**src/rtl/run_scan_arbiter.sv**
```systemverilog
// run_scan_arbiter - round-robin share of one serial run-length detector among NREQ requesters
module run_scan_arbiter #(
    parameter int NREQ  = 2,
    parameter int WIDTH = 8,
    parameter int IDW   = 3
) (
    input  logic                  clk,
    input  logic                  rst,
    input  logic [NREQ-1:0]       req,
    input  logic [NREQ*WIDTH-1:0] data,
    output logic [NREQ-1:0]       gnt,
    output logic                  busy,
    output logic                  done,
    output logic [1:0]            result,
    output logic [IDW-1:0]        result_id,
    output logic                  det_x,
    output logic                  det_clr,
    input  logic [1:0]            det_y
);

    localparam int CW = $clog2(WIDTH);

    typedef enum logic [1:0] {IDLE, CLEAR, SHIFT, REPORT} state_t;

    state_t           state, state_nx;
    logic [IDW-1:0]   ptr, sel, sel_hi, sel_lo, id;
    logic             found, found_hi, found_lo;
    logic [WIDTH-1:0] sh, sel_word;
    logic [CW-1:0]    cnt;
    logic [1:0]       run_max, max_nx;
    logic             last_bit;

    // ptr holds the index searched first; requesters at or above it win over those below it
    always_comb begin
        found_hi = 1'b0;
        found_lo = 1'b0;
        sel_hi   = '0;
        sel_lo   = '0;
        for (int j = NREQ - 1; j >= 0; j--) begin
            if (req[j]) begin
                if (IDW'(j) >= ptr) begin
                    found_hi = 1'b1;
                    sel_hi   = IDW'(j);
                end else begin
                    found_lo = 1'b1;
                    sel_lo   = IDW'(j);
                end
            end
        end
        found = found_hi | found_lo;
        sel   = found_hi ? sel_hi : sel_lo;
    end

    always_comb begin
        sel_word = '0;
        for (int j = 0; j < NREQ; j++) begin
            if (IDW'(j) == sel) sel_word = data[j*WIDTH +: WIDTH];
        end
    end

    assign last_bit = (state == SHIFT) && (cnt == CW'(WIDTH - 1));
    // det_y carries a code only on the closing 0 of a run
    assign max_nx   = (!det_x && (det_y > run_max)) ? det_y : run_max;

    always_ff @(posedge clk or negedge rst) begin
        if (!rst) state <= IDLE;
        else      state <= state_nx;
    end

    always_comb begin
        state_nx = state;
        busy     = (state != IDLE);
        done     = (state == REPORT);
        det_clr  = (state != SHIFT);
        det_x    = (state == SHIFT) ? sh[0] : 1'b1;
        case (state)
            IDLE:    if (found) state_nx = CLEAR;
            CLEAR:   state_nx = SHIFT;
            SHIFT:   if (last_bit) state_nx = REPORT;
            REPORT:  state_nx = IDLE;
            default: state_nx = IDLE;
        endcase
    end

    always_ff @(posedge clk or negedge rst) begin
        if (!rst) begin
            gnt       <= '0;
            ptr       <= '0;
            id        <= '0;
            sh        <= '0;
            cnt       <= '0;
            run_max   <= '0;
            result    <= '0;
            result_id <= '0;
        end else begin
            gnt <= '0;
            case (state)
                IDLE: begin
                    if (found) begin
                        gnt <= NREQ'(1) << sel;
                        id  <= sel;
                        sh  <= sel_word;
                        ptr <= (sel == IDW'(NREQ - 1)) ? '0 : sel + IDW'(1);
                    end
                end
                CLEAR: begin
                    cnt     <= '0;
                    run_max <= '0;
                end
                SHIFT: begin
                    sh      <= sh >> 1;
                    cnt     <= cnt + CW'(1);
                    run_max <= max_nx;
                    if (last_bit) begin
                        result    <= max_nx;
                        result_id <= id;
                    end
                end
                default: ;
            endcase
        end
    end

endmodule

```
**config.mk**
```make
export PLATFORM = asap7
export DESIGN_NAME = run_scan_arbiter
export DESIGN_NICKNAME = d
export VERILOG_FILES = /design/src/rtl/run_scan_arbiter.sv
export SDC_FILE = /design/constraint.sdc
export NUM_CORES = 1
export LEC_CHECK = 0
export BUFFER_PORTS_ARGS = -buffer_cell BUFx4_ASAP7_75t_R
export CAP_MARGIN = 15
export CORE_UTILIZATION = 55
export CORNER = WC
export CTS_BUF_LIST = BUFx8_ASAP7_75t_R
export CTS_CLUSTER_DIAMETER = 15
export DETAILED_ROUTE_END_ITERATION = 10
export PLACE_DENSITY = 0.83
export RECOVER_POWER = 25
export SLEW_MARGIN = 20
export SYNTH_ARGS = -nofsm -noshare
export SYNTH_HDL_FRONTEND = slang
export SYNTH_SLANG_ARGS = --single-unit
export TNS_END_PERCENT = 1
```
**constraint.sdc**
```tcl
# times in ps, capacitances in fF
create_clock -name clk -period 452 [get_ports clk]
set_clock_uncertainty 20 [all_clocks]
set_input_delay 45.2 -clock clk [delete_from_list [all_inputs] [get_ports clk]]
set_output_delay 45.2 -clock clk [all_outputs]
set_load 2 [all_outputs]
```
==> results.json, run 1 <==
{
  "status": "finished clean",
  "crit_fanout": 5,
  "port_buffers": 30,
  "rsz0062_at_grt": "no",
  "chipHeight_microns": 7.80,
  "clk_pin_slew_worst_paths_ps": 22,
  "yosysWarnings": 1,
  "final_common_cell": "BUFx4",
  "synth_compound_area_frac": 0.247,
  "arrival_ps": 337,
  "multiInputGateArea_sq_um": 8.09,
  "critical-path-max-stage-delay_ps": 121,
  "fmax_mhz": 2480,
  "insertion_delay_ps": 64,
  "grt_pass1_vias": 1277,
  "hp-class": "input port to flop",
  "pwr_density_cell_nw_per_um2": 11300,
  "slowest_stage": "DFFASRHQNx1",
  "wl_microns": 345,
  "netlist_instances": 125,
  "ys_seq_elements": 22,
  "syn_to_final_growth_pct": 27.0,
  "syn_area_per_cell_sq_um": 0.148,
  "required_ps": 387,
  "vias": 1360,
  "finalSetupViolCount": 0,
  "antenna-diode-count": 0,
  "synth-simple-area-share": 0.173,
  "dr.pass1.iters": 4,
  "register_area_sq_um": 8.34,
  "drv_cap": 0,
  "synth_xor_area_frac": 0.0173,
  "postLayoutCoreUtil": 0.724,
  "gp_congestion": 0.476,
  "die_area_sq_um": 60.8,
  "initial_utilization": 0.570,
  "fin_crit_ps": 403,
  "synth_comb_area_leader": "compound AO/OA/AOI/OAI gates",
  "final_cell_mix": "BUFx4 (30), DFFASRHQNx1 (22), TIEHIx1 (22)",
  "num_rows": 21,
  "p_total_uw": 265,
  "finalHoldViolCount": 0,
  "grt_max_degree": 23,
  "die_w_microns": 7.80,
  "cts_root_buf": "BUFx8",
  "setup_tns_ps": 0,
  "yosysSeqAreaShare": 0.451,
  "synth.distinct_cells": 32,
  "yosys.area_share.adder": 0,
  "cts_tree": "built",
  "finalMaxSlewViolations": 0,
  "slew_headroom": 0.543,
  "drtIter0Drc": 24,
  "cp-end-kind": "output port",
  "drive_above_1_share": 0.350,
  "grt_use_total": 0.0745,
  "cp_cell_sequence": "BUFx2 > OR3x1 > BUFx4",
  "grt_pass1_wl_microns": 570,
  "drtAntennaViolNets": 0,
  "peakVddDrop_mv": 8.56,
  "finalCritPeriodShare": 0.891,
  "power_leakage_nw": 215,
  "cts_buffers": 3,
  "vias_per_cell": 6.21,
  "num-nets-final": 201,
  "postCtsSetupBuffers": 0,
  "drc_errors": 0,
  "synth_area_sq_um": 18.5,
  "tightest_slew_ps": 146,
  "coreArea_sq_um": 32.5,
  "critical_path_class": "flop to output port",
  "num_io_pins": 33,
  "cp-start-kind": "flop",
  "wire_per_inst_microns": 1.58,
  "fillCellCount": 184,
  "place_hpwl_microns": 270,
  "grt_overflow": 0,
  "cts_num_sinks": 22,
  "cts_max_path_buffers": 2,
  "htreeDepth": 1
}
## final timing paths
kind                            startpoint         to  slack, ps  cells after the start
worst max-delay path              state[1]      det_x         49                      3
worst min-delay path               data[5]      sh[5]         32                      3
worst max register to register    state[1]  result[0]         67                      4
worst min register to register      ptr[0]     ptr[0]         80                      1
max in group asynchronous              rst      sh[5]        342                      3
min in group asynchronous              rst     cnt[2]         37                      3
## worst max-delay path, delay by kind of cell, from the launching register on
family        cells  cell delay [ps]
buf+inv           2              103
flops             1              121
simple gates      1               49
## registers in the layout, indices dropped and copies added, names as in the netlist
signal,count
sh,8
state,2
result_id,1
run_max,2
gnt,2
ptr,1
result,2
id,1
cnt,3
## cell type report
cell class | instances | area share
inverter | 15 | 0.0317
tie | 24 | 0.0447
sequential | 22 | 0.355
tap | 42 | 0.0521
multi-input combinational | 77 | 0.345
clock buffer | 3 | 0.0223
timing repair buffer | 36 | 0.150
## per-stage QoR
step           worst slack, ps  instances  hold slack (ps)  instance area [sq um]
2_1_floorplan             99.3        147            -3.05                   19.5
3_3_place_gp              73.9        214             45.6                   22.8
3_5_place_dp              66.0        214             46.3                   22.8
4_1_cts                   50.0        219             32.0                   23.5
5_1_grt                   42.7        219             32.3                   23.5
6_report                  49.5        219             31.6                   23.5
## per-layer routing
metal | global-route usage | routed length [microns] | vias to the layer above
M3 | 0.154 | 173 | 92
M6 | 0 | 0 | 0
M2 | 0.152 | 110 | 745
M5 | 0.0310 | 17 | 0
M4 | 0.0299 | 43 | 18
M7 | 0 | 0 | -
M1 | - | - | 505
## Yosys cell counts
| master | number | area share |
|---|---|---|
| AND2x2 | 1 | 0.0047 |
| AND3x1 | 9 | 0.043 |
| AND4x1 | 1 | 0.0055 |
| AND5x1 | 1 | 0.0063 |
| AO21x1 | 13 | 0.061 |
| AO21x2 | 1 | 0.0055 |
| AO22x1 | 3 | 0.021 |
| AO22x2 | 2 | 0.016 |
| AO32x1 | 3 | 0.019 |
| AOI21x1 | 4 | 0.025 |
| BUFx12f | 2 | 0.028 |
| BUFx2 | 3 | 0.012 |
| BUFx3 | 1 | 0.0047 |
| BUFx4f | 1 | 0.0063 |
| BUFx6f | 2 | 0.016 |
| DFFASRHQNx1 | 22 | 0.45 |
| INVx1 | 13 | 0.031 |
| INVx3 | 1 | 0.0039 |
| INVx5 | 1 | 0.0055 |
| NAND2x1 | 8 | 0.038 |
| NAND2x2 | 3 | 0.024 |
| NOR2x1 | 2 | 0.0095 |
| NOR2x2 | 1 | 0.0079 |
| OA21x2 | 8 | 0.044 |
| OAI21x1 | 5 | 0.032 |
| OAI22x1 | 3 | 0.024 |
| OR2x2 | 3 | 0.014 |
| OR3x1 | 2 | 0.0095 |
| OR4x1 | 2 | 0.011 |
| TIEHIx1 | 1 | 0.0024 |
| TIELOx1 | 1 | 0.0024 |
| XOR2x2 | 2 | 0.017 |
## logic make-up (layout without fill, tap and decap cells)
kind of cell              Yosys count  in the layout
DFF                                22             22
and+or+nand+nor                    33             33
buffers and inverters              24             54
xor gates and xnor gates            2              2
other                               2             24
AOI/OAI and AO/OA                  42             42
## what timing repair did
item	4_1_cts	5_1_grt
hold buffers	2	0
resized for setup	0	0
hold endpoints to repair	22	0
setup endpoints to repair	0	0
## report_power, final
part	internal [mW]	switching [mW]	total (mW)	leakage [nW]
registers	0.0737	0.0179	0.0916	51.6
logic	0.0728	0.0695	0.142	154
clock network	0.0177	0.0135	0.0312	9.90
Power figures use the tool's default switching activity.
==> inputs of run 2 (changes only) <==
==> constraint.sdc (replaced) <==
# times in ps, capacitances in fF
create_clock -name clk -period 452 [get_ports clk]
set_clock_uncertainty 20 [all_clocks]
set_input_delay 67.8 -clock clk [delete_from_list [all_inputs] [get_ports clk]]
set_output_delay 67.8 -clock clk [all_outputs]
set_load 2 [all_outputs]
==> run 2 against run 1 <==
Effect of this change:
- wire length shrank 0.29%
- final area grew 0.19%
- worst hold slack worse by 3.2 ps
- global-route usage is 0.11 points lower
- clock power is 1% lower
- non-clock buffer count is 1 higher
- largest cell class unchanged
- highest routed layer unchanged
- largest power group unchanged
- sequential cell count unchanged
==> results.json, run 2 (synthesis gave the netlist of run 1 again) <==
{
  "largest_register": "sh",
  "htreeDepth": 1,
  "crit_fanout": 5,
  "syn_to_final_growth_pct": 27.2,
  "wl_m4_microns": 42,
  "r2r-end": "result_id[0]",
  "slew_headroom": 0.547,
  "rsz0062_at_grt": "no",
  "cp_cell_sequence": "BUFx2 > OR3x1 > BUFx4",
  "biggestRegsByFlops": "sh (8), cnt (3)",
  "hp-class": "input port to asynchronous set/reset pin",
  "required_ps": 364,
  "fmax_mhz": 2360,
  "grt_use_total": 0.0734,
  "crit_buf_inv": 2,
  "coreArea_sq_um": 32.5,
  "finalHoldViolCount": 0,
  "finalMaxSlewViolations": 0,
  "cts_max_path_buffers": 2,
  "r2r_slack_ps": 67,
  "drc_errors": 0,
  "power_leakage_nw": 215,
  "status": "finished clean",
  "slowest_stage": "DFFASRHQNx1",
  "cp_top_family": "flip-flops",
  "vias": 1342,
  "post_cts_resized": 0,
  "multiInputGateArea_sq_um": 8.09,
  "drtIter0Drc": 38,
  "finalCritPeriodShare": 0.938,
  "drive_above_1_share": 0.354,
  "wl_m2_microns": 110,
  "gp_congestion": 0.476,
  "grt_overflow": 0,
  "finalSetupViolCount": 0,
  "reg2reg_depth": 4,
  "cts_tree": "built",
  "fin_ws_ps": 27.9,
  "timing.rr.start": "state[1]",
  "die_w_microns": 7.80,
  "wl_m3_microns": 178,
  "register_area_sq_um": 8.34,
  "fin_crit_ps": 424,
  "grt_pass1_vias": 1284,
  "setup_tns_ps": 0,
  "insertion_delay_ps": 64,
  "dr.pass1.iters": 2,
  "preCtsSetupSlack_ps": 67.7,
  "num_io_pins": 33,
  "clk_pin_slew_worst_paths_ps": 23,
  "cp-start-kind": "flop",
  "peakVddDrop_mv": 7.65,
  "final_common_cell": "BUFx4",
  "initial_utilization": 0.570,
  "drv_cap": 0,
  "die_area_sq_um": 60.8,
  "place_hpwl_microns": 281,
  "cts_num_sinks": 22,
  "critical_path_class": "flop to output port",
  "port_buffers": 30,
  "arrival_ps": 336,
  "antenna-diode-count": 0,
  "final_cell_mix": "BUFx4 (29), DFFASRHQNx1 (22), TIEHIx1 (22)",
  "drtAntennaViolNets": 0,
  "num-nets-final": 202,
  "wire_per_inst_microns": 1.56,
  "cts_root_buf": "BUFx8",
  "fillCellCount": 186,
  "cp-end-kind": "output port",
  "tightest_slew_ps": 145,
  "num_rows": 21,
  "chipHeight_microns": 7.80,
  "pwr_density_cell_nw_per_um2": 11400,
  "wl_microns": 344,
  "grt_pass1_wl_microns": 570,
  "vias_per_cell": 6.10,
  "largest_register_ffs": 8,
  "critical-path-max-stage-delay_ps": 122,
  "grt_max_degree": 23,
  "cts_buffers": 3
}
-- run 2: through the flow --
| step | hold slack [ps] | total power [mW] | cells | cell area [sq um] | utilization |
|---|---|---|---|---|---|
| final | 28.4 | 0.267 | 220 | 23.5 | 0.725 |
| after global routing | 33.3 | 0.277 | 220 | 23.5 | 0.725 |
| after CTS | 18.7 | 0.266 | 218 | 23.4 | 0.721 |
| after detailed placement | 69.2 | 0.235 | 214 | 22.8 | 0.703 |
| after global placement | 68.3 | 0.231 | 214 | 22.8 | 0.703 |
| after floorplan | 19.6 | 0.214 | 147 | 19.5 | - |
-- run 2: per-layer routing --
metal / part of all wire / vias up / GRT usage
M1: - / 507 / -
M2: 0.32 / 722 / 0.151
M3: 0.52 / 97 / 0.156
M4: 0.12 / 16 / 0.0271
M5: 0.038 / 0 / 0.0259
M6: 0 / 0 / 0
M7: 0 / - / 0
-- run 2: worst max path at each step --
stage,start,endpoint,slack [ps],cells after the start
after floorplan,cnt[0],result[0],99,5
after global placement,state[1],result_id[0],75,4
after detailed placement,state[1],result_id[0],68,4
after CTS,state[0],busy,5,3
after global routing,state[1],det_x,20,3
final,state[1],det_x,28,3
-- run 2: layout make-up --
class	instances	share of cell area
tap	42	0.0520
sequential	22	0.354
tie	24	0.0446
timing repair buffer	37	0.151
multi-input combinational	77	0.344
inverter	15	0.0316
clock buffer	3	0.0223
-- run 2: report_power, final --
group | internal, mW | switching (mW) | leakage, nW
clock network | 0.0177 | 0.0131 | 9.90
logic | 0.0743 | 0.0702 | 154
registers | 0.0737 | 0.0183 | 51.6
-- run 2: worst register-to-register path, delay by kind of cell (launching register included) --
| family | cells | stage delay (ps) |
|---|---|---|
| compound gates | 1 | 36 |
| flops | 1 | 122 |
| simple gates | 3 | 180 |
-- run 2: timing repair --
item / in CTS / in global routing
hold buffers: 1 / 0
setup buffers: 0 / 2
endpoints found under the setup margin: 0 / 1
endpoints found under the hold margin: 22 / 0
==> inputs of run 3 (changes only) <==
--- a/config.mk
+++ b/config.mk
@@ -5,6 +5,7 @@
 export SDC_FILE = /design/constraint.sdc
 export NUM_CORES = 1
 export LEC_CHECK = 0
+export ABC_AREA = 1
 export BUFFER_PORTS_ARGS = -buffer_cell BUFx4_ASAP7_75t_R
 export CAP_MARGIN = 15
 export CORE_UTILIZATION = 55
@@ -12,7 +13,7 @@
 export CTS_BUF_LIST = BUFx8_ASAP7_75t_R
 export CTS_CLUSTER_DIAMETER = 15
 export DETAILED_ROUTE_END_ITERATION = 10
-export PLACE_DENSITY = 0.83
+export PLACE_DENSITY = 0.82
 export RECOVER_POWER = 25
 export SLEW_MARGIN = 20
 export SYNTH_ARGS = -nofsm -noshare
==> run 3 against run 2 <==
Effect of this change:
- critical path depth stayed put
- final area increased by 3.5%
- critical endpoint is now det_clr
- non-clock buffer count decreased by 4
- largest power group unchanged
- highest routed layer unchanged
- register-to-register slack better by 11 ps
- sequential share of layout area decreased by 1.2 points
==> results.json, run 3 <==
{
  "post_cts_resized": 0,
  "cts_max_path_buffers": 2,
  "slew_headroom": 0.540,
  "initial_utilization": 0.579,
  "stdcell_count": 234,
  "place_hpwl_microns": 251,
  "tightest_slew_ps": 147,
  "critical_path_class": "flop to output port",
  "use_m4": 0.0234,
  "synth_area_sq_um": 19.3,
  "chipHeight_microns": 7.93,
  "final_common_cell": "BUFx4",
  "vias_per_cell": 5.50,
  "port_buffers": 30,
  "grt_pass1_wl_microns": 523,
  "required_ps": 364,
  "place_inst": 228,
  "place_area_sq_um": 23.6,
  "synth_flop_cell": "DFFASRHQNx1",
  "wl_microns": 309,
  "cts_tree": "built",
  "coreArea_sq_um": 33.4,
  "grt_pass1_vias": 1265,
  "synth.top_cell.area_share": 0.431,
  "finalInstanceArea_sq_um": 24.3,
  "power_leakage_nw": 228,
  "top_usage_layer": "M3",
  "synth_area_leaders": "DFFASRHQNx1 (43%), NOR2x1 (7.2%), INVx1 (6.1%), OAI21x1 (5.4%), NOR3x1 (4.1%)",
  "num-nets-final": 215,
  "wire_per_inst_microns": 1.32,
  "die_area_sq_um": 62.9,
  "cts_buffers": 3,
  "reg2reg_depth": 4,
  "pwr_density_cell_nw_per_um2": 10400,
  "finalHoldViolCount": 0,
  "grt_overflow": 0,
  "slowest_stage": "DFFASRHQNx1",
  "syn_area_per_cell_sq_um": 0.137,
  "hold_depth": 3,
  "ys_seq_elements": 22,
  "drtAntennaViolNets": 0,
  "cp_cell_sequence": "NOR2x2 > INVx2 > BUFx4",
  "syn_to_final_growth_pct": 25.9,
  "use_m3": 0.155,
  "postLayoutCoreUtil": 0.730,
  "finalSetupViolCount": 0,
  "antenna-diode-count": 0,
  "clk_pin_slew_worst_paths_ps": 25,
  "fin_crit_ps": 438,
  "synth_common_cells": "INVx1 (27), DFFASRHQNx1 (22), NOR2x1 (16)",
  "cp-end-kind": "output port",
  "holdPathEnd": "sh[5]",
  "fmax_mhz": 2280,
  "num_rows": 21,
  "drtIter0Drc": 40,
  "die_w_microns": 7.93,
  "cp-start-kind": "flop",
  "netlist_instances": 141,
  "yosysSeqAreaShare": 0.431,
  "vias": 1288,
  "drc_errors": 0,
  "crit_fanout": 7,
  "arrival_ps": 350,
  "min_from": "data[13]",
  "synth.distinct_cells": 30,
  "gp_congestion": 0.463,
  "grt.m2_usage": 0.123,
  "hp-class": "input port to flop",
  "num_io_pins": 33,
  "fillCellCount": 191,
  "insertion_delay_ps": 64,
  "peakVddDrop_mv": 6.25,
  "finalMaxSlewViolations": 0,
  "status": "finished clean",
  "largest_register": "sh",
  "post-synth-top-count-cell": "INVx1",
  "drv_cap": 0,
  "biggestRegsByFlops": "sh (8), cnt (3)",
  "preCtsSetupSlack_ps": 73.2,
  "async_reset_ff_frac": 1.00,
  "cts_root_buf": "BUFx8",
  "grt_use_total": 0.0672,
  "yosysWarnings": 1,
  "htreeDepth": 1,
  "final_cell_mix": "BUFx4 (29), INVx1 (27), DFFASRHQNx1 (22), TIEHIx1 (22), NOR2x1 (16)",
  "grt_max_degree": 23,
  "finalCritPeriodShare": 0.969,
  "drive_above_1_share": 0.323,
  "timing.rr.start": "state[1]",
  "dr.pass1.iters": 2,
  "hold_ws_ps": 24.7,
  "r2r_slack_ps": 78,
  "critical-path-max-stage-delay_ps": 137,
  "largest_register_ffs": 8,
  "p_total_uw": 253,
  "r2r-end": "sh[6]",
  "setup_tns_ps": 0,
  "cts_num_sinks": 22,
  "fin_ws_ps": 14.2,
  "post-synth-top-area-cell": "DFFASRHQNx1"
}
## run 3: layout make-up
cell class	count	area, sq um	area share
well taps	42	1.22	0.0503
repair buffers	33	3.25	0.134
clock inverters	1	0.0729	0.00299
flip-flops and latches	22	8.34	0.343
clock buffers	3	0.525	0.0216
tie cells	24	1.05	0.0431
inverters	32	1.49	0.0611
multi-input cells	77	8.40	0.345
## run 3: cells by family (layout without fill, tap and decap cells)
kind of cell | after synthesis | count (layout) | share of synthesized area
AOI/OAI and AO/OA | 34 | 34 | 0.197
buffers and inverters | 40 | 69 | 0.130
and+or+nand+nor | 42 | 42 | 0.229
xor gates and xnor gates | 1 | 1 | 0.00830
DFF | 22 | 22 | 0.431
other | 2 | 24 | 0.00452
## run 3: worst max-delay path by stage
stage                         end  startpoint
after floorplan            cnt[2]    state[0]
after global placement      sh[6]    state[0]
after detailed placement    sh[6]    state[0]
after CTS                 det_clr    state[0]
after global routing      det_clr    state[1]
final                     det_clr    state[1]
## run 3: metal layers
layer,wire length (microns),part of all wire
M3,168,0.54
M6,0,0
M7,0,0
M5,15,0.049
M4,24,0.078
M2,100,0.32
## run 3: where the power goes
group / leakage [nW] / switching (mW) / internal [mW] / total, mW
sequential: 50.2 / 0.0137 / 0.0723 / 0.0861
combinational: 167 / 0.0731 / 0.0608 / 0.134
clock: 11.0 / 0.0146 / 0.0184 / 0.0330
## run 3: critical path: cells and delay by family, from the launching register on
family                 cells  cell delay, ps
buffers and inverters      2              93
flip-flops                 1             137
AND/OR/NAND/NOR            1              54
## run 3: repair_timing
item / 4_1_cts / 5_1_grt
setup buffers: 0 / 1
endpoints found under the hold margin: 22 / 0
hold buffers: 1 / 0
setup endpoints to repair: 0 / 1
